This run uses the ASAP7 PDK with modified .lib files. The gates' delay, capacitance and power values were changed, so the results differ from those of the original ASAP7. The other PDK files (.lef, .gds, wire RC) are unchanged.

==> config.mk <==
export PLATFORM = asap7
export DESIGN_NAME = minmax_tracker_4bit_flat
export DESIGN_NICKNAME = d
export VERILOG_FILES = /design/src/rtl/minmax_tracker_4bit_pkg.sv /design/src/rtl/minmax_tracker_4bit_if.sv /design/src/rtl/minmax_tracker_4bit_comparator.sv /design/src/rtl/minmax_tracker_4bit.sv /design/src/flat_wrapper.sv
export SDC_FILE = /design/constraint.sdc
export NUM_CORES = 1
export LEC_CHECK = 0
export BC_NLDM_LIB_FILES = /design/modified/asap7sc7p5t_AO_RVT_FF_nldm_211120.lib /design/modified/asap7sc7p5t_INVBUF_RVT_FF_nldm_220122.lib /design/modified/asap7sc7p5t_OA_RVT_FF_nldm_211120.lib /design/modified/asap7sc7p5t_SIMPLE_RVT_FF_nldm_211120.lib /design/modified/asap7sc7p5t_SEQ_RVT_FF_nldm_220123.lib
export BUFFER_PORTS_ARGS = -buffer_cell BUFx2_ASAP7_75t_R
export CELL_PAD_IN_SITES_DETAIL_PLACEMENT = 0
export CELL_PAD_IN_SITES_GLOBAL_PLACEMENT = 1
export CORE_MARGIN = 1.5
export CORE_UTILIZATION = 40
export CORNER = BC
export CTS_CLUSTER_SIZE = 16
export DETAILED_ROUTE_END_ITERATION = 10
export PLACE_DENSITY_LB_ADDON = 0.1
export REMOVE_ABC_BUFFERS = 1
export SETUP_SLACK_MARGIN = 5.0
export SYNTH_ARGS = -nofsm -noshare
export SYNTH_HDL_FRONTEND = slang
export SYNTH_SLANG_ARGS = --single-unit
==> constraint.sdc <==
# times in ps, capacitances in fF
create_clock -name clk -period 180 [get_ports clk]
set_input_delay 36 -clock clk [delete_from_list [all_inputs] [get_ports clk]]
set_output_delay 36 -clock clk [all_outputs]
set_load 2 [all_outputs]
==> src/rtl/minmax_tracker_4bit_pkg.sv <==
// Shared definitions for the min/max tracker: data width, comparator
// result encoding, FSM state encoding and comparator decode helpers.
package minmax_pkg;

  localparam int DATA_W = 4;

  // One-hot comparator result: bit2=GT, bit1=EQ, bit0=LT
  localparam logic [2:0] CMP_GT = 3'b100;
  localparam logic [2:0] CMP_EQ = 3'b010;
  localparam logic [2:0] CMP_LT = 3'b001;

  typedef enum logic [1:0] {
    S_IDLE  = 2'd0,
    S_ACCUM = 2'd1,
    S_DONE  = 2'd2
  } state_t;

  // Only an exact one-hot GT code counts as "greater"
  function automatic logic cmpIsGt(input logic [2:0] res);
    return (res == CMP_GT);
  endfunction

  // Only an exact one-hot LT code counts as "less"
  function automatic logic cmpIsLt(input logic [2:0] res);
    return (res == CMP_LT);
  endfunction

  // EQ and every malformed (non-one-hot) code collapse to "equal"
  function automatic logic cmpIsEq(input logic [2:0] res);
    return !cmpIsGt(res) && !cmpIsLt(res);
  endfunction

endpackage

==> src/rtl/minmax_tracker_4bit_if.sv <==
// Sample-stream and result bundle for minmax_tracker_4bit.
// Optional macro MINMAX_TIE_COUNT_EN adds the tie_count_out result.
interface minmax_tracker_4bit_if #(
  parameter int CNT_W = 4
);
  import minmax_pkg::*;

  logic              start;
  logic [DATA_W-1:0] in_data;
  logic              in_valid;
  logic              in_ready;
  logic [DATA_W-1:0] max_out;
  logic [DATA_W-1:0] min_out;
  logic [CNT_W-1:0]  count_out;
  logic              busy;
  logic              done;
`ifdef MINMAX_TIE_COUNT_EN
  logic [CNT_W-1:0]  tie_count_out;

  modport master (
    output start, in_data, in_valid,
    input  in_ready, max_out, min_out, count_out, busy, done, tie_count_out
  );

  modport slave (
    input  start, in_data, in_valid,
    output in_ready, max_out, min_out, count_out, busy, done, tie_count_out
  );
`else
  modport master (
    output start, in_data, in_valid,
    input  in_ready, max_out, min_out, count_out, busy, done
  );

  modport slave (
    input  start, in_data, in_valid,
    output in_ready, max_out, min_out, count_out, busy, done
  );
`endif

endinterface

==> src/rtl/minmax_tracker_4bit_comparator.sv <==
// Unsigned 4-bit magnitude comparator producing a one-hot GT/EQ/LT code.
module Comparator_4bit
  import minmax_pkg::*;
(
  input  logic [DATA_W-1:0] a_i,
  input  logic [DATA_W-1:0] b_i,
  output logic [2:0]        result_o
);

  // Compare A against B; EQ is the fall-through result
  always_comb begin
    result_o = CMP_EQ;
    if (a_i > b_i) begin
      result_o = CMP_GT;
    end else if (a_i < b_i) begin
      result_o = CMP_LT;
    end
  end

endmodule

==> src/rtl/minmax_tracker_4bit.sv <==
// Windowed running max/min tracker fed by a valid/ready sample stream.
// Optional macro MINMAX_TIE_COUNT_EN counts samples equal to the current max.
module minmax_tracker_4bit
  import minmax_pkg::*;
#(
  parameter int WINDOW = 8,
  parameter int CNT_W  = 4
) (
  input  logic                 clk,
  input  logic                 rst_n,
  minmax_tracker_4bit_if.slave bus
);

  localparam logic [CNT_W-1:0] WINDOW_CNT = CNT_W'(WINDOW);

  state_t            state_q, state_d;
  logic [DATA_W-1:0] max_q, max_d;
  logic [DATA_W-1:0] min_q, min_d;
  logic [CNT_W-1:0]  count_q, count_d;
  logic              first_q, first_d;
`ifdef MINMAX_TIE_COUNT_EN
  logic [CNT_W-1:0]  tieCount_q, tieCount_d;
`endif

  logic [2:0] cmpMax;
  logic [2:0] cmpMin;
  logic       inReady;
  logic       accept;
  logic       lastAccept;
  logic       startWindow;

  Comparator_4bit uCmpMax (
    .a_i      (bus.in_data),
    .b_i      (max_q),
    .result_o (cmpMax)
  );

  Comparator_4bit uCmpMin (
    .a_i      (bus.in_data),
    .b_i      (min_q),
    .result_o (cmpMin)
  );

  assign inReady     = (state_q == S_ACCUM);
  assign accept      = bus.in_valid & inReady;
  assign lastAccept  = accept && ((count_q + CNT_W'(1)) == WINDOW_CNT);
  assign startWindow = bus.start && ((state_q == S_IDLE) || (state_q == S_DONE));

  // Window sequencing: start only honoured in IDLE/DONE, DONE lasts one cycle
  always_comb begin
    state_d = state_q;
    case (state_q)
      S_IDLE:  if (bus.start) state_d = S_ACCUM;
      S_ACCUM: if (lastAccept) state_d = S_DONE;
      S_DONE:  state_d = bus.start ? S_ACCUM : S_IDLE;
      default: state_d = S_IDLE;
    endcase
  end

  // Result update: first sample seeds max/min, later ones go through the comparators
  always_comb begin
    max_d   = max_q;
    min_d   = min_q;
    count_d = count_q;
    first_d = first_q;
`ifdef MINMAX_TIE_COUNT_EN
    tieCount_d = tieCount_q;
`endif
    if (startWindow) begin
      count_d = '0;
      first_d = 1'b1;
`ifdef MINMAX_TIE_COUNT_EN
      tieCount_d = '0;
`endif
    end else if (accept) begin
      count_d = count_q + CNT_W'(1);
      first_d = 1'b0;
      if (first_q) begin
        max_d = bus.in_data;
        min_d = bus.in_data;
      end else begin
        if (cmpIsGt(cmpMax)) max_d = bus.in_data;
        if (cmpIsLt(cmpMin)) min_d = bus.in_data;
`ifdef MINMAX_TIE_COUNT_EN
        if (cmpIsEq(cmpMax)) tieCount_d = tieCount_q + CNT_W'(1);
`endif
      end
    end
  end

  // State and result registers; reset clears everything without a clock
  always_ff @(posedge clk or negedge rst_n) begin
    if (!rst_n) begin
      state_q <= S_IDLE;
      max_q   <= '0;
      min_q   <= '1;
      count_q <= '0;
      first_q <= 1'b0;
`ifdef MINMAX_TIE_COUNT_EN
      tieCount_q <= '0;
`endif
    end else begin
      state_q <= state_d;
      max_q   <= max_d;
      min_q   <= min_d;
      count_q <= count_d;
      first_q <= first_d;
`ifdef MINMAX_TIE_COUNT_EN
      tieCount_q <= tieCount_d;
`endif
    end
  end

  assign bus.in_ready  = inReady;
  assign bus.busy      = inReady;
  assign bus.done      = (state_q == S_DONE);
  assign bus.max_out   = max_q;
  assign bus.min_out   = min_q;
  assign bus.count_out = count_q;
`ifdef MINMAX_TIE_COUNT_EN
  assign bus.tie_count_out = tieCount_q;
`endif

endmodule

==> src/flat_wrapper.sv <==
// flat-port wrapper written by rule: the top's interface ports become plain ports
module minmax_tracker_4bit_flat import minmax_pkg::*;
#(
  parameter int WINDOW = 8,
  parameter int CNT_W  = 4
)
  (clk, rst_n, bus_start, bus_in_data, bus_in_valid, bus_in_ready, bus_max_out, bus_min_out, bus_count_out, bus_busy, bus_done);
  minmax_tracker_4bit_if #(.CNT_W(CNT_W)) bus_i ();
  input  logic clk;
  input  logic rst_n;
  input wire logic [$bits(bus_i.start)-1:0] bus_start;
  input wire logic [$bits(bus_i.in_data)-1:0] bus_in_data;
  input wire logic [$bits(bus_i.in_valid)-1:0] bus_in_valid;
  output wire logic [$bits(bus_i.in_ready)-1:0] bus_in_ready;
  output wire logic [$bits(bus_i.max_out)-1:0] bus_max_out;
  output wire logic [$bits(bus_i.min_out)-1:0] bus_min_out;
  output wire logic [$bits(bus_i.count_out)-1:0] bus_count_out;
  output wire logic [$bits(bus_i.busy)-1:0] bus_busy;
  output wire logic [$bits(bus_i.done)-1:0] bus_done;
  assign bus_i.start = bus_start;
  assign bus_i.in_data = bus_in_data;
  assign bus_i.in_valid = bus_in_valid;
  assign bus_in_ready = bus_i.in_ready;
  assign bus_max_out = bus_i.max_out;
  assign bus_min_out = bus_i.min_out;
  assign bus_count_out = bus_i.count_out;
  assign bus_busy = bus_i.busy;
  assign bus_done = bus_i.done;
  minmax_tracker_4bit #(.WINDOW(WINDOW), .CNT_W(CNT_W)) u_core (.clk(clk), .rst_n(rst_n), .bus(bus_i));
endmodule
==> asap7_excerpts/config.mk <==
# From asap7/config.mk (excerpt)
# A value set with ?= is a default, which the design's own settings replace.
export DONT_USE_CELLS          = *x1p*_ASAP7* *xp*_ASAP7*
export DONT_USE_CELLS          += SDF* ICG*
export IO_PLACER_H             ?= M4
export IO_PLACER_V             ?= M5
export MIN_ROUTING_LAYER       ?= M2
export MIN_CLK_ROUTING_LAYER   ?= M4
export MAX_ROUTING_LAYER       ?= M7
==> asap7_excerpts/tech.lef <==
# From asap7/lef/asap7_tech_1x_201209.lef (excerpt)
LAYER M2
  TYPE ROUTING ;
  DIRECTION HORIZONTAL ;
  WIDTH 0.018 ;
  PITCH 0.045 0.036 ;
END M2
LAYER M3
  TYPE ROUTING ;
  DIRECTION VERTICAL ;
  PITCH 0.036 ;
  WIDTH 0.018 ;
END M3
LAYER M4
  TYPE ROUTING ;
  DIRECTION HORIZONTAL ;
  PITCH 0.048 ;
  WIDTH 0.024 ;
END M4
LAYER M5
  TYPE ROUTING ;
  DIRECTION VERTICAL ;
  PITCH 0.048 ;
  WIDTH 0.024 ;
END M5
LAYER M6
  TYPE ROUTING ;
  DIRECTION HORIZONTAL ;
  PITCH 0.064 ;
  WIDTH 0.032 ;
END M6
LAYER M7
  TYPE ROUTING ;
  DIRECTION VERTICAL ;
  PITCH 0.064 ;
  WIDTH 0.032 ;
  TYPE ROUTING ;
  DIRECTION VERTICAL ;
END M7
# From asap7/lef/asap7sc7p5t_28_R_1x_220121a.lef (excerpt)
SITE asap7sc7p5t
  CLASS CORE ;
  SIZE 0.054 BY 0.270 ;
END asap7sc7p5t
==> asap7_excerpts/setRC.tcl <==
# From asap7/setRC.tcl (excerpt)
# kohm/um and fF/um, for estimates until the routed wires are extracted.
set_layer_rc -layer M2 -resistance 4.62311E-02 -capacitance 1.84542E-01
set_layer_rc -layer M3 -resistance 3.63251E-02 -capacitance 1.53955E-01
set_layer_rc -layer M4 -resistance 2.03083E-02 -capacitance 1.89434E-01
set_layer_rc -layer M5 -resistance 1.93005E-02 -capacitance 1.71593E-01
set_layer_rc -layer M6 -resistance 1.18619E-02 -capacitance 1.76146E-01
set_layer_rc -layer M7 -resistance 1.25311E-02 -capacitance 1.47030E-01
set_wire_rc -signal -resistance 3.23151E-02 -capacitance 1.73323E-01
set_wire_rc -clock -resistance 5.13971E-02 -capacitance 1.44549E-01
==> asap7_excerpts/modified/cells.lib <==
/* modified .lib: these are not the original PDK's values */
/* An excerpt, not the whole library; the values are the modified ones that the flow read. It holds,
   for a selection of cell families, the type with the most instances after synthesis of the first
   run. Some cells of the worst setup path after layout of the first run are included. Some of that
   path's arcs have their delay table, with only the index points near the path's slews and loads.
   Where several tables fit an arc's edges, the slowest sets its delay; tables that set no delay on
   this path are left out. The other tables are samples, cut to their first index points. All files
   have the units and conditions of the first. Everything else is left out. */
/* /design/modified/asap7sc7p5t_AO_RVT_FF_nldm_211120.lib (modified) */
library (asap7sc7p5t_AO_RVT_FF_nldm_211120) {
  delay_model : table_lookup;
  capacitive_load_unit (1,ff);
  leakage_power_unit : "1pW";
  time_unit : "1ps";
  voltage_unit : "1V";
  nom_voltage : 0.77;
  lu_table_template (delay_template_7x7_x1) {
    variable_1 : input_net_transition;
    variable_2 : total_output_net_capacitance;
  }
  power_lut_template (power_template_7x7_x1) {
    variable_1 : input_transition_time;
    variable_2 : total_output_net_capacitance;
  }
  cell (AO211x2_ASAP7_75t_R) {
    area : 0.23328;
    leakage_power () {
      value : 135.962;
    }
    pin (Y) {
      direction : output;
      function : "(A1 * A2) + (B) + (C)";
      max_capacitance : 92.16;
      timing () {
        related_pin : "C";
        timing_sense : positive_unate;
        timing_type : combinational;
        when : "(A1 * !A2 * !B)";
        cell_rise (delay_template_7x7_x1) {
          index_1 ("40, 80");
          index_2 ("1.44, 2.88");
          values ( \
            "17.6059, 19.4678", \
            "22.018, 23.992" \
          );
        }
      }
      internal_power () {
        related_pin : "C";
        when : "(!A1 * !A2 * !B)";
        rise_power (power_template_7x7_x1) {
          index_1 ("5, 10, 20");
          index_2 ("1.44, 2.88");
          values ( \
            "0.209802, 0.220106", \
            "0.197656, 0.207206", \
            "0.186714, 0.192953" \
          );
        }
      }
    }
    pin (A1) {
      direction : input;
      capacitance : 1.29875;
    }
    pin (A2) {
      direction : input;
      capacitance : 1.23069;
    }
    pin (B) {
      direction : input;
      capacitance : 1.17492;
    }
    pin (C) {
      direction : input;
      capacitance : 1.22728;
    }
  }
}
/* /design/modified/asap7sc7p5t_INVBUF_RVT_FF_nldm_220122.lib (modified) */
library (asap7sc7p5t_INVBUF_RVT_FF_nldm_211120) {
  lu_table_template (delay_template_7x7_x1) {
    variable_1 : input_net_transition;
    variable_2 : total_output_net_capacitance;
  }
  power_lut_template (power_template_7x7_x1) {
    variable_1 : input_transition_time;
    variable_2 : total_output_net_capacitance;
  }
  cell (BUFx2_ASAP7_75t_R) {
    area : 0.0729;
    leakage_power () {
      value : 172.218;
    }
    pin (Y) {
      direction : output;
      function : "A";
      max_capacitance : 92.16;
      timing () {
        related_pin : "A";
        timing_sense : positive_unate;
        timing_type : combinational;
        cell_rise (delay_template_7x7_x1) {
          index_1 ("5, 10, 20");
          index_2 ("1.44, 2.88");
          values ( \
            "9.36809, 11.0564", \
            "10.4938, 12.1778", \
            "12.4886, 14.1621" \
          );
        }
      }
    }
    pin (A) {
      direction : input;
      capacitance : 0.732843;
    }
  }
  cell (INVx1_ASAP7_75t_R) {
    area : 0.04374;
    leakage_power () {
      value : 41.4226;
    }
    pin (Y) {
      direction : output;
      function : "!A";
      max_capacitance : 46.08;
      timing () {
        related_pin : "A";
        timing_sense : negative_unate;
        timing_type : combinational;
        cell_rise (delay_template_7x7_x1) {
          index_1 ("5, 10, 20");
          index_2 ("0.72, 1.44");
          values ( \
            "3.4492, 4.76071", \
            "4.43076, 5.87751", \
            "5.81985, 7.74158" \
          );
        }
      }
      internal_power () {
        related_pin : "A";
        rise_power (power_template_7x7_x1) {
          index_1 ("5, 10, 20");
          index_2 ("0.72, 1.44");
          values ( \
            "0.240416, 0.247606", \
            "0.231479, 0.235806", \
            "0.234601, 0.236291" \
          );
        }
      }
    }
    pin (A) {
      direction : input;
      capacitance : 0.758925;
    }
  }
}
/* /design/modified/asap7sc7p5t_OA_RVT_FF_nldm_211120.lib (modified) */
library (asap7sc7p5t_OA_RVT_FF_nldm_211120) {
  lu_table_template (delay_template_7x7_x1) {
    variable_1 : input_net_transition;
    variable_2 : total_output_net_capacitance;
  }
  cell (OA21x2_ASAP7_75t_R) {
    area : 0.10206;
    leakage_power () {
      value : 120.761;
    }
    pin (Y) {
      direction : output;
      function : "(A1 * B) + (A2 * B)";
      max_capacitance : 92.16;
      timing () {
        related_pin : "A1";
        timing_sense : positive_unate;
        timing_type : combinational;
        cell_rise (delay_template_7x7_x1) {
          index_1 ("5, 10");
          index_2 ("1.44, 2.88");
          values ( \
            "14.2021, 16.5", \
            "15.5291, 17.8276" \
          );
        }
      }
    }
    pin (A1) {
      direction : input;
      capacitance : 0.630724;
    }
    pin (A2) {
      direction : input;
      capacitance : 0.66146;
    }
    pin (B) {
      direction : input;
      capacitance : 0.649047;
    }
  }
}
/* /design/modified/asap7sc7p5t_SIMPLE_RVT_FF_nldm_211120.lib (modified) */
library (asap7sc7p5t_SIMPLE_RVT_FF_nldm_250407) {
  lu_table_template (delay_template_7x7) {
    variable_1 : input_net_transition;
    variable_2 : total_output_net_capacitance;
  }
  cell (AND2x2_ASAP7_75t_R) {
    area : 0.08748;
    cell_leakage_power : 125.204;
    leakage_power () {
      value : 125.204;
    }
    pin (Y) {
      direction : output;
      function : "(A * B)";
      max_capacitance : 92.16;
    }
    pin (A) {
      direction : input;
      capacitance : 0.554216;
    }
    pin (B) {
      direction : input;
      capacitance : 0.565471;
    }
  }
  cell (AND3x2_ASAP7_75t_R) {
    area : 0.10206;
    pin (Y) {
      direction : output;
      function : "(A * B * C)";
      max_capacitance : 92.16;
      timing () {
        related_pin : "A";
        timing_sense : positive_unate;
        timing_type : combinational;
        cell_rise (delay_template_7x7) {
          index_1 ("5, 10");
          index_2 ("1.44, 2.88, 5.76");
          values ( \
            "20.3845, 23.4004, 28.4087", \
            "21.7164, 24.7326, 29.7348" \
          );
        }
      }
    }
    pin (A) {
      direction : input;
      capacitance : 0.641043;
    }
    pin (B) {
      direction : input;
      capacitance : 0.600088;
    }
    pin (C) {
      direction : input;
      capacitance : 0.632608;
    }
  }
  cell (AND4x1_ASAP7_75t_R) {
    area : 0.10206;
    pin (Y) {
      direction : output;
      function : "(A * B * C * D)";
      max_capacitance : 46.08;
      timing () {
        related_pin : "A";
        timing_sense : positive_unate;
        timing_type : combinational;
        cell_rise (delay_template_7x7) {
          index_1 ("5, 10, 20");
          index_2 ("5.76, 11.52");
          values ( \
            "36.2147, 52.2114", \
            "37.3971, 53.3979", \
            "40.0461, 56.0482" \
          );
        }
      }
    }
    pin (A) {
      direction : input;
      capacitance : 0.644438;
    }
    pin (B) {
      direction : input;
      capacitance : 0.601582;
    }
    pin (C) {
      direction : input;
      capacitance : 0.599869;
    }
    pin (D) {
      direction : input;
      capacitance : 0.617455;
    }
  }
  cell (MAJx2_ASAP7_75t_R) {
    area : 0.13122;
    cell_leakage_power : 225.051;
    leakage_power () {
      value : 225.051;
    }
    pin (Y) {
      direction : output;
      function : "(A * B) + (A * C) + (B * C)";
      max_capacitance : 92.16;
      timing () {
        related_pin : "A";
        timing_sense : positive_unate;
        timing_type : combinational;
        cell_rise (delay_template_7x7) {
          index_1 ("5, 10");
          index_2 ("1.44, 2.88");
          values ( \
            "21.7695, 25.1376", \
            "23.6616, 27.0244" \
          );
        }
      }
    }
    pin (A) {
      direction : input;
      capacitance : 0.825111;
    }
    pin (B) {
      direction : input;
      capacitance : 1.56337;
    }
    pin (C) {
      direction : input;
      capacitance : 1.34632;
    }
  }
  cell (NAND2x1_ASAP7_75t_R) {
    area : 0.08748;
    cell_leakage_power : 71.5623;
    leakage_power () {
      value : 71.5623;
    }
    pin (Y) {
      direction : output;
      function : "(!A) + (!B)";
      max_capacitance : 46.08;
      timing () {
        related_pin : "A";
        timing_sense : negative_unate;
        timing_type : combinational;
        cell_rise (delay_template_7x7) {
          index_1 ("5, 10");
          index_2 ("0.72, 1.44");
          values ( \
            "7.59984, 9.56206", \
            "9.2061, 11.18" \
          );
        }
      }
    }
    pin (A) {
      direction : input;
      capacitance : 1.03582;
    }
    pin (B) {
      direction : input;
      capacitance : 1.03733;
    }
  }
  cell (NOR2x1_ASAP7_75t_R) {
    area : 0.08748;
    cell_leakage_power : 44.4967;
    leakage_power () {
      value : 44.4967;
    }
    pin (Y) {
      direction : output;
      function : "(!A * !B)";
      max_capacitance : 46.08;
      timing () {
        related_pin : "A";
        timing_sense : negative_unate;
        timing_type : combinational;
        cell_rise (delay_template_7x7) {
          index_1 ("5, 10");
          index_2 ("0.72, 1.44");
          values ( \
            "8.92376, 11.4083", \
            "10.5267, 13.0905" \
          );
        }
      }
    }
    pin (A) {
      direction : input;
      capacitance : 1.28554;
    }
    pin (B) {
      direction : input;
      capacitance : 1.30294;
    }
  }
  cell (OR4x1_ASAP7_75t_R) {
    area : 0.10206;
    cell_leakage_power : 119.508;
    leakage_power () {
      value : 119.508;
    }
    pin (Y) {
      direction : output;
      function : "(A) + (B) + (C) + (D)";
      max_capacitance : 46.08;
      timing () {
        related_pin : "C";
        timing_sense : positive_unate;
        timing_type : combinational;
        cell_rise (delay_template_7x7) {
          index_1 ("40, 80");
          index_2 ("0.72, 1.44");
          values ( \
            "13.4737, 15.0647", \
            "16.282, 17.9263" \
          );
        }
      }
    }
    pin (A) {
      direction : input;
      capacitance : 0.814593;
    }
    pin (B) {
      direction : input;
      capacitance : 0.76092;
    }
    pin (C) {
      direction : input;
      capacitance : 0.759294;
    }
    pin (D) {
      direction : input;
      capacitance : 0.781749;
    }
  }
  cell (TIEHIx1_ASAP7_75t_R) {
    area : 0.04374;
    cell_leakage_power : 1.6951;
    leakage_power () {
      value : 1.6951;
    }
    pin (H) {
      direction : output;
      function : "1";
    }
  }
  cell (XOR2x1_ASAP7_75t_R) {
    area : 0.17496;
    cell_leakage_power : 230.74;
    leakage_power () {
      value : 230.74;
    }
    pin (Y) {
      direction : output;
      function : "(A * !B) + (!A * B)";
      max_capacitance : 46.08;
      timing () {
        related_pin : "A";
        timing_sense : non_unate;
        timing_type : combinational;
        cell_rise (delay_template_7x7) {
          index_1 ("5, 10");
          index_2 ("0.72, 1.44, 2.88");
          values ( \
            "7.51898, 9.34387, 12.8753", \
            "8.56629, 10.3995, 13.958" \
          );
        }
      }
    }
    pin (A) {
      direction : input;
      capacitance : 1.76847;
    }
    pin (B) {
      direction : input;
      capacitance : 1.7648;
    }
  }
}
/* /design/modified/asap7sc7p5t_SEQ_RVT_FF_nldm_220123.lib (modified) */
library (asap7sc7p5t_SEQ_RVT_FF_nldm_220123) {
  lu_table_template (delay_template_7x7) {
    variable_1 : input_net_transition;
    variable_2 : total_output_net_capacitance;
  }
  power_lut_template (passive_power_template_7x1) {
    variable_1 : input_transition_time;
  }
  cell (DFFASRHQNx1_ASAP7_75t_R) {
    area : 0.37908;
    leakage_power () {
      value : 257.406;
    }
    pin (QN) {
      direction : output;
      function : "IQN";
      max_capacitance : 46.08;
      timing () {
        related_pin : "CLK";
        timing_sense : non_unate;
        timing_type : rising_edge;
        cell_rise (delay_template_7x7) {
          index_1 ("10, 20, 40");
          index_2 ("2.88, 5.76");
          values ( \
            "50.7034, 60.96", \
            "53.5736, 63.8333", \
            "57.7376, 67.9966" \
          );
        }
      }
    }
    pin (CLK) {
      direction : input;
      capacitance : 0.543404;
      internal_power () {
        when : "(!D * !RESETN * !SETN * !QN)";
        rise_power (passive_power_template_7x1) {
          index_1 ("5, 10");
          values ( \
            "0.50844, 0.501083" \
          );
        }
      }
    }
    pin (D) {
      direction : input;
      capacitance : 0.673303;
    }
    pin (RESETN) {
      direction : input;
      capacitance : 0.867142;
    }
    pin (SETN) {
      direction : input;
      capacitance : 1.25762;
    }
    ff (IQN,IQNN) {
      clear : "!SETN";
      clocked_on : "CLK";
      next_state : "!D";
      preset : "!RESETN";
    }
  }
}
# results with the modified .lib
== The excerpt's cells in the synthesized netlist of the first run ==
Instances and area
  INVx1: count 19, area 0.831 um^2
  DFFASRHQNx1: count 15, area 5.686 um^2
  OA21x2: count 6, area 0.612 um^2
  AND2x2: count 6, area 0.525 um^2
  NAND2x1: count 5, area 0.437 um^2
  AO211x2: count 4, area 0.933 um^2
  OR4x1: count 4, area 0.408 um^2
  AND3x2: count 3, area 0.306 um^2
  AND4x1: count 2, area 0.204 um^2
  NOR2x1: count 2, area 0.175 um^2
  BUFx2: count 2, area 0.146 um^2
  XOR2x1: count 1, area 0.175 um^2
  MAJx2: count 1, area 0.131 um^2
  TIEHIx1: count 1, area 0.044 um^2
  types not in the excerpt (15): count 30, area 3.791 um^2
  all cells: count 101, area 14.405 um^2

== Cell delays on the worst setup path of the routed design of the first run ==
Loads are pin plus wire capacitance. Wire resistance can move a delay away from a plain table lookup.
Launch
  kind: reg2reg
  launch clock arrival: 24.1 ps
Arc by arc
  DFFASRHQNx1: timing arc CLK -> QN, edge in and out rise -> rise, wire delay to the input 0.0 ps, slew at the input 16.6 ps, fanout 4, load capacitance 4.96 fF, arc delay 59.8 ps
  AO211x2: timing arc C -> Y, edge in and out rise -> rise, wire delay to the input 0.4 ps, slew at the input 43.3 ps, fanout 1, load capacitance 0.71 fF, arc delay 17.0 ps
  AND4x1: timing arc A -> Y, edge in and out rise -> rise, wire delay to the input 0.1 ps, slew at the input 5.4 ps, fanout 7, load capacitance 7.12 fF, arc delay 39.8 ps
  OR4x1: timing arc C -> Y, edge in and out rise -> rise, wire delay to the input 0.8 ps, slew at the input 50.5 ps, fanout 1, load capacitance 0.71 fF, arc delay 14.2 ps
  AND3x2: timing arc A -> Y, edge in and out rise -> rise, wire delay to the input 0.0 ps, slew at the input 5.8 ps, fanout 1, load capacitance 0.79 fF, arc delay 19.2 ps
At the end point
  data arrival time: 175.5 ps
  data required time: 192.2 ps
  setup slack: 16.7 ps

# results with the modified .lib
==> flow_summary.toml, run 1 <==
[pwr]
ir_drop_mv = 10.33
power.share.switching = 0.3433
power_density_nw_per_um2 = 61540
clkPwrFrac = 0.071
combPwrFrac = 0.586
power_frac_seq = 0.343
internal-power_uw = 741.3
power.switching_uw = 387.4
power_leakage_uw = 0.01227

[synthesis]
ys.flop_type = "DFFASRHQNx1"
ys_warn_count = 1
synth-seq-cells = 15
async_flop_share = 1.000
synthCells = 101
syn_area_um2 = 14.41
ys_types = 29
avgSynthCellArea_um2 = 0.1426
yosysSeqAreaShare = 0.3947

[sta]
holdWs_ps = 9.374
hold_violations = 0
rsz0062_at_grt = "false"
timing.setup.tns_ps = 0
finClkSkew_ps = 1.980
maxSlewViolCount = 0
max_freq_ghz = 6.125
period_needed_ps = 163.3
period_share = 0.9070
worst_pin_slew_ps = 50.49
setup_viol = 0
relSlewSlack = 0.8422

[flow_run]
drv_cap = 0

[clocking]
ctsRootBufferMaster = "BUFx2"
cts_setup_buffers = 0
cts_sinks = 15
cts-resized-gates = 0
clk_latency_ps = 24
cts_tree = "done"
holdBufCountCts = 0
cts_buffer_depth = 2
path_clk_slew_ps = 17
cts_buffers = 3
ctsHtreeMaxLevel = 1

[floorplan]
core.rowCount = 21
core_um2 = 33.68
die_h_um = 9.001
start_util = 0.4277
die-area_um2 = 81.02
die_w_um = 9.001
pin_count = 23

[layout]
drive_above_1_share = 0.4126
regArea_um2 = 5.686
multi_input_area_um2 = 7.611
num_antenna_cells = 0
fillers = 199
nets = 152
syn_to_final_growth_pct = 27.33

[global_route]
grt_usage = 0.04775
grt_max_degree = 16
grt_pass1_wl_um = 487
first_global_vias = 1011
grt_overflow = 0

[critical_path]
worstPathRequired_ps = 192
cp_max_fo = 7
rrSetupSlack_ps = 17
start_kind = "flip-flop"
critPathArrivalTime_ps = 175
crit_path_end_kind = "flip-flop"
worstSetupPathType = "flip-flop to flip-flop"

[hold_path]
hold_class = "input pin to async pin"

[detailed_routing]
route.vias.total = 1090
avgRoutedWirePerCell_um = 1.611
ant_nets = 0
drc = 0
drtIter0Drc = 43
viasPerCell = 5.892
drtPass1Iterations = 2
drt_wl_total_um = 298

[placement]
port_buffers = 22
hpwlAfterDp_um = 232.8
gp_congestion = 0.4959

[run_status]
status = "complete, no violations"
## synth_stat cells (2+ instances only)
master,number,area (um^2)
INVx1,19,0.8311
DFFASRHQNx1,15,5.686
AND2x2,6,0.5249
OA21x2,6,0.6124
NAND2x1,5,0.4374
AND5x1,4,0.4666
AO211x2,4,0.9331
OR4x1,4,0.4082
AND3x2,3,0.3062
AO21x1,3,0.2624
AO22x1,3,0.3937
AOI221x1,3,0.6124
AND2x4,2,0.2916
AND4x1,2,0.2041
AOI21x1,2,0.2333
BUFx2,2,0.1458
NOR2x1,2,0.1750
OA211x2,2,0.2333
OA22x2,2,0.2916
OAI21x1,2,0.2333
OR3x1,2,0.1750
## flip-flops by register name (all words and copies together) (netlist names)
| signal | count |
|---|---|
| u_core.bus.max_out | 4 |
| u_core.first_q | 1 |
| u_core.bus.min_out | 4 |
| u_core.state_q | 2 |
| u_core.bus.count_out | 4 |
## power by group through the flow
stage	clock (uW)	sequential [uW]	combinational, uW
global placement	0	392	661
finish	80.4	387	661
CTS	80.9	388	666
detailed placement	0	392	664
floorplan	0	404	492
global route	84.6	392	687
## placed cells by master, fill, tap and decap left out
cell type    instances
XNOR2x2              1
AND5x1               4
DFFASRHQNx1         15
AOI21x1              2
AND3x1               1
OA21x2               6
AND2x2               6
AND3x2               3
OA211x2              2
NOR2x1               2
XOR2x1               1
AO22x1               3
OR3x1                2
OAI21x1              2
AND2x4               2
NAND2x1              5
BUFx2               26
AO211x2              4
AO21x1               3
OA22x2               2
AND4x1               2
BUFx3                5
TIEHIx1             15
AOI211x1             1
AOI221x1             3
OR2x2                1
MAJx2                1
OR4x1                4
INVx1               19
## per-stage QoR
step | utilization | worst slack, ps | instance area, um^2 | instances | total power (uW)
floorplan | - | 13.43 | 14.78 | 112 | 896.2
global placement | 0.5359 | 20.05 | 18.05 | 181 | 1053
detailed placement | 0.5359 | 19.61 | 18.05 | 181 | 1057
CTS | 0.5446 | 17.41 | 18.34 | 185 | 1135
global route | 0.5446 | 12.70 | 18.34 | 185 | 1163
finish | 0.5446 | 16.74 | 18.34 | 185 | 1129
## layer usage
metal | global-route usage | wire length (um) | up-vias
M6 | 0 | 0 | 0
M4 | 0.01706 | 23 | 12
M3 | 0.09120 | 137 | 55
M5 | 0.01717 | 11 | 0
M2 | 0.1089 | 125 | 600
M7 | 0 | 0 | -
M1 | - | - | 423
## cell families after synthesis
| group | after synthesis | synth area share |
|---|---|---|
| AND/OR/NAND/NOR | 32 | 0.2196 |
| AO/OA/AOI/OAI | 28 | 0.2763 |
| buffers and inverters | 22 | 0.07389 |
| flip-flops | 15 | 0.3947 |
| XOR/XNOR | 2 | 0.02328 |
| adder cells (fa/ha/maj) | 1 | 0.009109 |
| other | 1 | 0.003036 |
## worst paths after layout
| check | from | end | cells past startpoint |
|---|---|---|---|
| min in group clk | bus_start | u_core.bus.count_out[1] | 2 |
| max in group asynchronous | rst_n | u_core.bus.min_out[3] | 1 |
| worst max-delay path | u_core.bus.min_out[0] | u_core.bus.min_out[0] | 4 |
| worst max register to register | u_core.bus.min_out[0] | u_core.bus.min_out[0] | 4 |
| worst min-delay path | rst_n | u_core.bus.max_out[3] | 1 |
| worst min register to register | u_core.bus.max_out[0] | u_core.bus.max_out[0] | 2 |
## critical path, stage by stage, from the launching register on
cell         delay, ps
DFFASRHQNx1         60
AO211x2             17
AND4x1              40
OR4x1               14
AND3x2              19
## final cells by class
| cell class | count | share of cell area |
|---|---|---|
| clock buffers | 4 | 0.01590 |
| well taps | 42 | 0.06677 |
| multi-input cells | 63 | 0.4149 |
| repair buffers | 27 | 0.1113 |
| inverters | 19 | 0.04531 |
| tie cells | 15 | 0.03577 |
| flip-flops and latches | 15 | 0.3100 |
No activity file was read; power rests on OpenSTA's default activity.
==> run 2, diff against run 1 <==
Settings changed: CORE_UTILIZATION 40 to 43.
# results with the modified .lib
==> flow_summary.toml, run 2 (same netlist as run 1, synthesis figures left out) <==
[clocking]
clk_latency_ps = 25
cts-resized-gates = 0
path_clk_slew_ps = 17
cts_buffers = 3
cts_buffer_depth = 2
cts_sinks = 15
ctsHtreeMaxLevel = 1
cts_tree = "done"
ctsRootBufferMaster = "BUFx2"

[detailed_routing]
wl_m2_um = 123
wl_m4_um = 27
wl_m3_um = 130
viasPerCell = 5.918
drc = 0
top_layer_used = "M5"
ant_nets = 0
route.vias.total = 1089
drtPass1Iterations = 2
avgRoutedWirePerCell_um = 1.598
drtIter0Drc = 25
drt_wl_total_um = 294

[sta]
period_share = 0.9508
maxSlewViolCount = 0
setup_viol = 0
relSlewSlack = 0.8367
rsz0062_at_grt = "false"
max_freq_ghz = 5.843
finClkSkew_ps = 1.900
worst_pin_slew_ps = 52.24
setup_slack_ps = 8.865
period_needed_ps = 171.1
holdWs_ps = 7.872
hold_violations = 0
timing.setup.tns_ps = 0

[placement]
gp_congestion = 0.4898
port_buffers = 22
hpwlAfterDp_um = 233.7
pre_cts_ws_ps = 10.99

[critical_path]
cp_cell_sequence = "OA22x2, AND4x1, OR4x1, AND3x2"
worstPathRequired_ps = 192
worstSetupPathType = "flip-flop to flip-flop"
cpMaxStageDelayCell = "DFFASRHQNx1"
cp_max_fo = 7
rr_worst_depth = 4
crit_path_end_kind = "flip-flop"
start_kind = "flip-flop"
critPathArrivalTime_ps = 183
critPathMaxStageDelay_ps = 59

[global_route]
grt_max_degree = 16
grt_pass1_wl_um = 486
grt_overflow = 0
first_global_vias = 1026
grt_usage = 0.04856

[floorplan]
die_h_um = 8.787
core.rowCount = 20
pin_count = 23
start_util = 0.4660
die-area_um2 = 77.21
die_w_um = 8.787
core_um2 = 30.91

[layout]
layout_common_cells = "25 x BUFx2, 19 x INVx1, 15 x DFFASRHQNx1, 15 x TIEHIx1"
post-route-util = 0.5967
multi_input_area_um2 = 7.611
mostFrequentLayoutCell = "BUFx2"
drive_above_1_share = 0.4167
fillers = 185
num_antenna_cells = 0
regArea_um2 = 5.686
syn_to_final_growth_pct = 28.04
nets = 153

[run_status]
status = "complete, no violations"

[flow_run]
drv_cap = 0

[pwr]
p_total_uw = 1153
power_leakage_uw = 0.01258
ir_drop_mv = 23.10
power_density_nw_per_um2 = 62530

[hold_path]
hold_class = "input pin to async pin"
## run 2: layout make-up
type,count,area share
Sequential cell,15,0.3083
Clock buffer,4,0.01976
Multi-Input combinational cell,63,0.4126
Inverter,19,0.04506
Tap cell,40,0.06324
Tie cell,15,0.03557
Timing Repair Buffer,28,0.1154
## run 2: path summary, 6_finish.rpt
| kind | from | endpoint | slack [ps] |
|---|---|---|---|
| worst max-delay path | u_core.bus.min_out[2] | u_core.bus.min_out[0] | 9 |
| worst max register to register | u_core.bus.min_out[2] | u_core.bus.min_out[0] | 9 |
| worst min-delay path | rst_n | u_core.bus.max_out[0] | 8 |
| min in group clk | bus_start | u_core.bus.count_out[1] | 15 |
| max in group asynchronous | rst_n | u_core.bus.min_out[3] | 144 |
| worst min register to register | u_core.bus.max_out[0] | u_core.bus.max_out[0] | 51 |
## run 2: critical path: cells and delay by family (launching register included)
| kind | cells | cell delay (ps) |
|---|---|---|
| and+or+nand+nor | 3 | 76 |
| DFF | 1 | 59 |
| AOI/OAI and AO/OA | 1 | 22 |
## run 2: power breakdown
group | internal (uW) | total [uW] | switching (uW)
registers | 322 | 395 | 72.6
logic | 391 | 662 | 271
clock network | 47.9 | 96.2 | 48.3
## run 2: what timing repair did
action                                 CTS  global route
setup endpoints to repair                0             1
hold buffers                             0             0
endpoints found under the hold margin    0             0
setup buffers                            0             1
## run 2: through the flow
step / std cells / instance area (um^2)
global placement: 179 / 17.99
global route: 184 / 18.44
finish: 184 / 18.44
CTS: 183 / 18.36
detailed placement: 179 / 17.99
floorplan: 112 / 14.78
## run 2: metal layers
layer	GRT usage	vias to the layer above
M7	0	-
M5	0.01750	0
M1	-	425
M2	0.1110	595
M3	0.08937	53
M6	0	0
M4	0.02074	16
==> run 3, diff against run 2 <==
Settings changed: ABC_AREA set to 1, CORE_UTILIZATION 43 to 40, CTS_BUF_LIST set to BUFx4_ASAP7_75t_R BUFx8_ASAP7_75t_R.
Clock period 180 ps to 150 ps, I/O delays scaled along.
# results with the modified .lib
==> flow_summary.toml, run 3 <==
[synthesis]
synth_commonest_cells = "37 x NAND2x1, 22 x INVx1, 15 x DFFASRHQNx1, 8 x AOI21x1"
synth_compound_area_frac = 0.2034
synthCells = 125
yosysTopAreaCell = "DFFASRHQNx1"
syn_area_um2 = 15.27
ys_warn_count = 1
ys_types = 22
synth.most_common_cell = "NAND2x1"
synth_top_area_share = 0.3725
synth_adder_area_share = 0
synth_comb_area_leader = "simple AND/OR/NAND/NOR gates"
synth-seq-cells = 15
yosys.area_share.simple = 0.2722
synthXorXnorAreaFrac = 0.02101
yosys-top-cells-area = "DFFASRHQNx1 37%, NAND2x1 21%, INVx1 6.3%"
yosysSeqAreaShare = 0.3725
ys.flop_type = "DFFASRHQNx1"
avgSynthCellArea_um2 = 0.1221
async_flop_share = 1.000

[clocking]
clk_latency_ps = 28
ctsRootBufferMaster = "BUFx4"
ctsHtreeMaxLevel = 1
cts_tree = "done"
cts_buffers = 3
holdBufCountCts = 0
cts_sinks = 15
cts_buffer_depth = 2
path_clk_slew_ps = 12

[pwr]
clkPwrFrac = 0.086
power_leakage_uw = 0.01330
power.switching_uw = 528.4
internal-power_uw = 801.7
combPwrFrac = 0.592
power_density_nw_per_um2 = 68180
power_frac_seq = 0.322
power.share.switching = 0.3973
ir_drop_mv = 14.04

[global_route]
grt_overflow = 0
first_global_vias = 1107
grt_usage = 0.04511
grt_pass1_wl_um = 497
grt_max_degree = 16

[detailed_routing]
drtIter0Drc = 18
drtPass1Iterations = 2
drt_wl_total_um = 292
viasPerCell = 5.344
avgRoutedWirePerCell_um = 1.377
drc = 0
ant_nets = 0
route.vias.total = 1133

[critical_path]
cp_max_fo = 5
rr_worst_depth = 7
critPathArrivalTime_ps = 114
rrSetupSlack_ps = 7
rr_startpoint = "u_core.state_q[0]"
start_kind = "flip-flop"
worstSetupPathType = "flip-flop to output pin"
worstPathRequired_ps = 120
r2r-end = "u_core.bus.min_out[3]"
crit_path_end_kind = "output pin"

[placement]
dp_cells = 207
gp_congestion = 0.4899
pre_cts_ws_ps = 7.529
hpwlAfterDp_um = 240.7
port_buffers = 22
place_area_um2 = 18.84

[sta]
timing.setup.tns_ps = 0
period_share = 0.9590
setup_viol = 0
worst_pin_slew_ps = 43.46
max_freq_ghz = 6.952
period_needed_ps = 143.8
maxSlewViolCount = 0
hold_violations = 0
holdWs_ps = 1.445
finClkSkew_ps = 1.616
setup_slack_ps = 6.155
rsz0062_at_grt = "true"
relSlewSlack = 0.8642

[layout]
fillers = 230
drive_above_1_share = 0.2976
final_cells = 212
regArea_um2 = 5.686
multi_input_area_um2 = 7.640
nets = 177
layout_common_cells = "36 x NAND2x1, 22 x INVx1, 20 x BUFx2, 15 x DFFASRHQNx1, 15 x TIEHIx1"
mostFrequentLayoutCell = "NAND2x1"
num_antenna_cells = 0
final_area_um2 = 19.51
syn_to_final_growth_pct = 27.80

[floorplan]
core_um2 = 36.57
start_util = 0.4175
die_w_um = 9.177
die-area_um2 = 84.22
core.rowCount = 22
die_h_um = 9.177
pin_count = 23

[hold_path]
hold_class = "input pin to async pin"

[run_status]
status = "complete, no violations"

[flow_run]
drv_cap = 0
-- run 3: changes by cell type in the layout (fill, tap and decap cells not counted), moves of 4 or more --
| cell | delta |
|---|---|
| AO211x2 | -4 |
| AND2x2 | -6 |
| AND5x1 | -4 |
| INVx2 | +6 |
| AO21x1 | +4 |
| NAND2x1 | +31 |
| OAI21x1 | +5 |
| BUFx2 | -5 |
| AOI21x1 | +6 |
-- run 3: power groups by stage --
stage	Sequential [uW]	Clock (uW)	Combinational, uW
after floorplan	452	0	561
after global placement	433	0	759
after detailed placement	434	0	761
after CTS	429	116	770
after global routing	432	122	822
final	428	115	787
-- run 3: cell families after synthesis --
logic type / after synthesis
buffers and inverters: 34
and+or+nand+nor: 45
AOI/OAI and AO/OA: 28
DFF: 15
other: 1
xor gates and xnor gates: 2
-- run 3: final cells by class --
cell class              count  area share
well taps                  44     0.06577
repair buffers             28      0.1166
clock buffers               3     0.01570
flip-flops and latches     15      0.2915
clock inverters             1    0.002990
multi-input cells          75      0.3916
inverters                  31     0.08221
tie cells                  15     0.03363
-- run 3: repair_timing --
| action | CTS | global route |
|---|---|---|
| gates resized for setup | 0 | 8 |
| endpoints found under the setup margin | 2 | 6 |
| pin swaps | 0 | 13 |
| setup buffers | 1 | 0 |
| endpoints found under the hold margin | 0 | 0 |
-- run 3: per-stage QoR --
stage / power (uW) / util
after detailed placement: 1195 / 0.5152
final: 1330 / 0.5335
after CTS: 1315 / 0.5275
after global placement: 1191 / 0.5152
after global routing: 1376 / 0.5335
after floorplan: 1013 / -
-- run 3: worst max path at each step --
stage / cells past startpoint / to / start / slack (ps)
final: 4 / bus_in_ready / u_core.state_q[0] / 6
after detailed placement: 9 / u_core.bus.min_out[3] / u_core.bus.min_out[3] / 8
after floorplan: 6 / u_core.bus.min_out[0] / u_core.state_q[0] / 0.5
after CTS: 4 / bus_in_ready / u_core.state_q[0] / 5
after global routing: 4 / bus_busy / u_core.state_q[0] / 3
after global placement: 9 / u_core.bus.min_out[0] / u_core.bus.min_out[3] / 10
-- run 3: metal layers --
| layer | wire (um) | vias to the layer above | GRT usage |
|---|---|---|---|
| M7 | 0 | - | 0 |
| M6 | 0 | 0 | 0 |
| M5 | 15 | 0 | 0.02219 |
| M4 | 23 | 19 | 0.01522 |
| M3 | 137 | 63 | 0.08443 |
| M2 | 115 | 600 | 0.09836 |
| M1 | - | 451 | - |
-- run 3: worst max-delay path: stages, from the launching register on --
cell	delay [ps]
DFFASRHQNx1	43
BUFx3	13
OR2x6	15
INVx6	5
BUFx6f	8
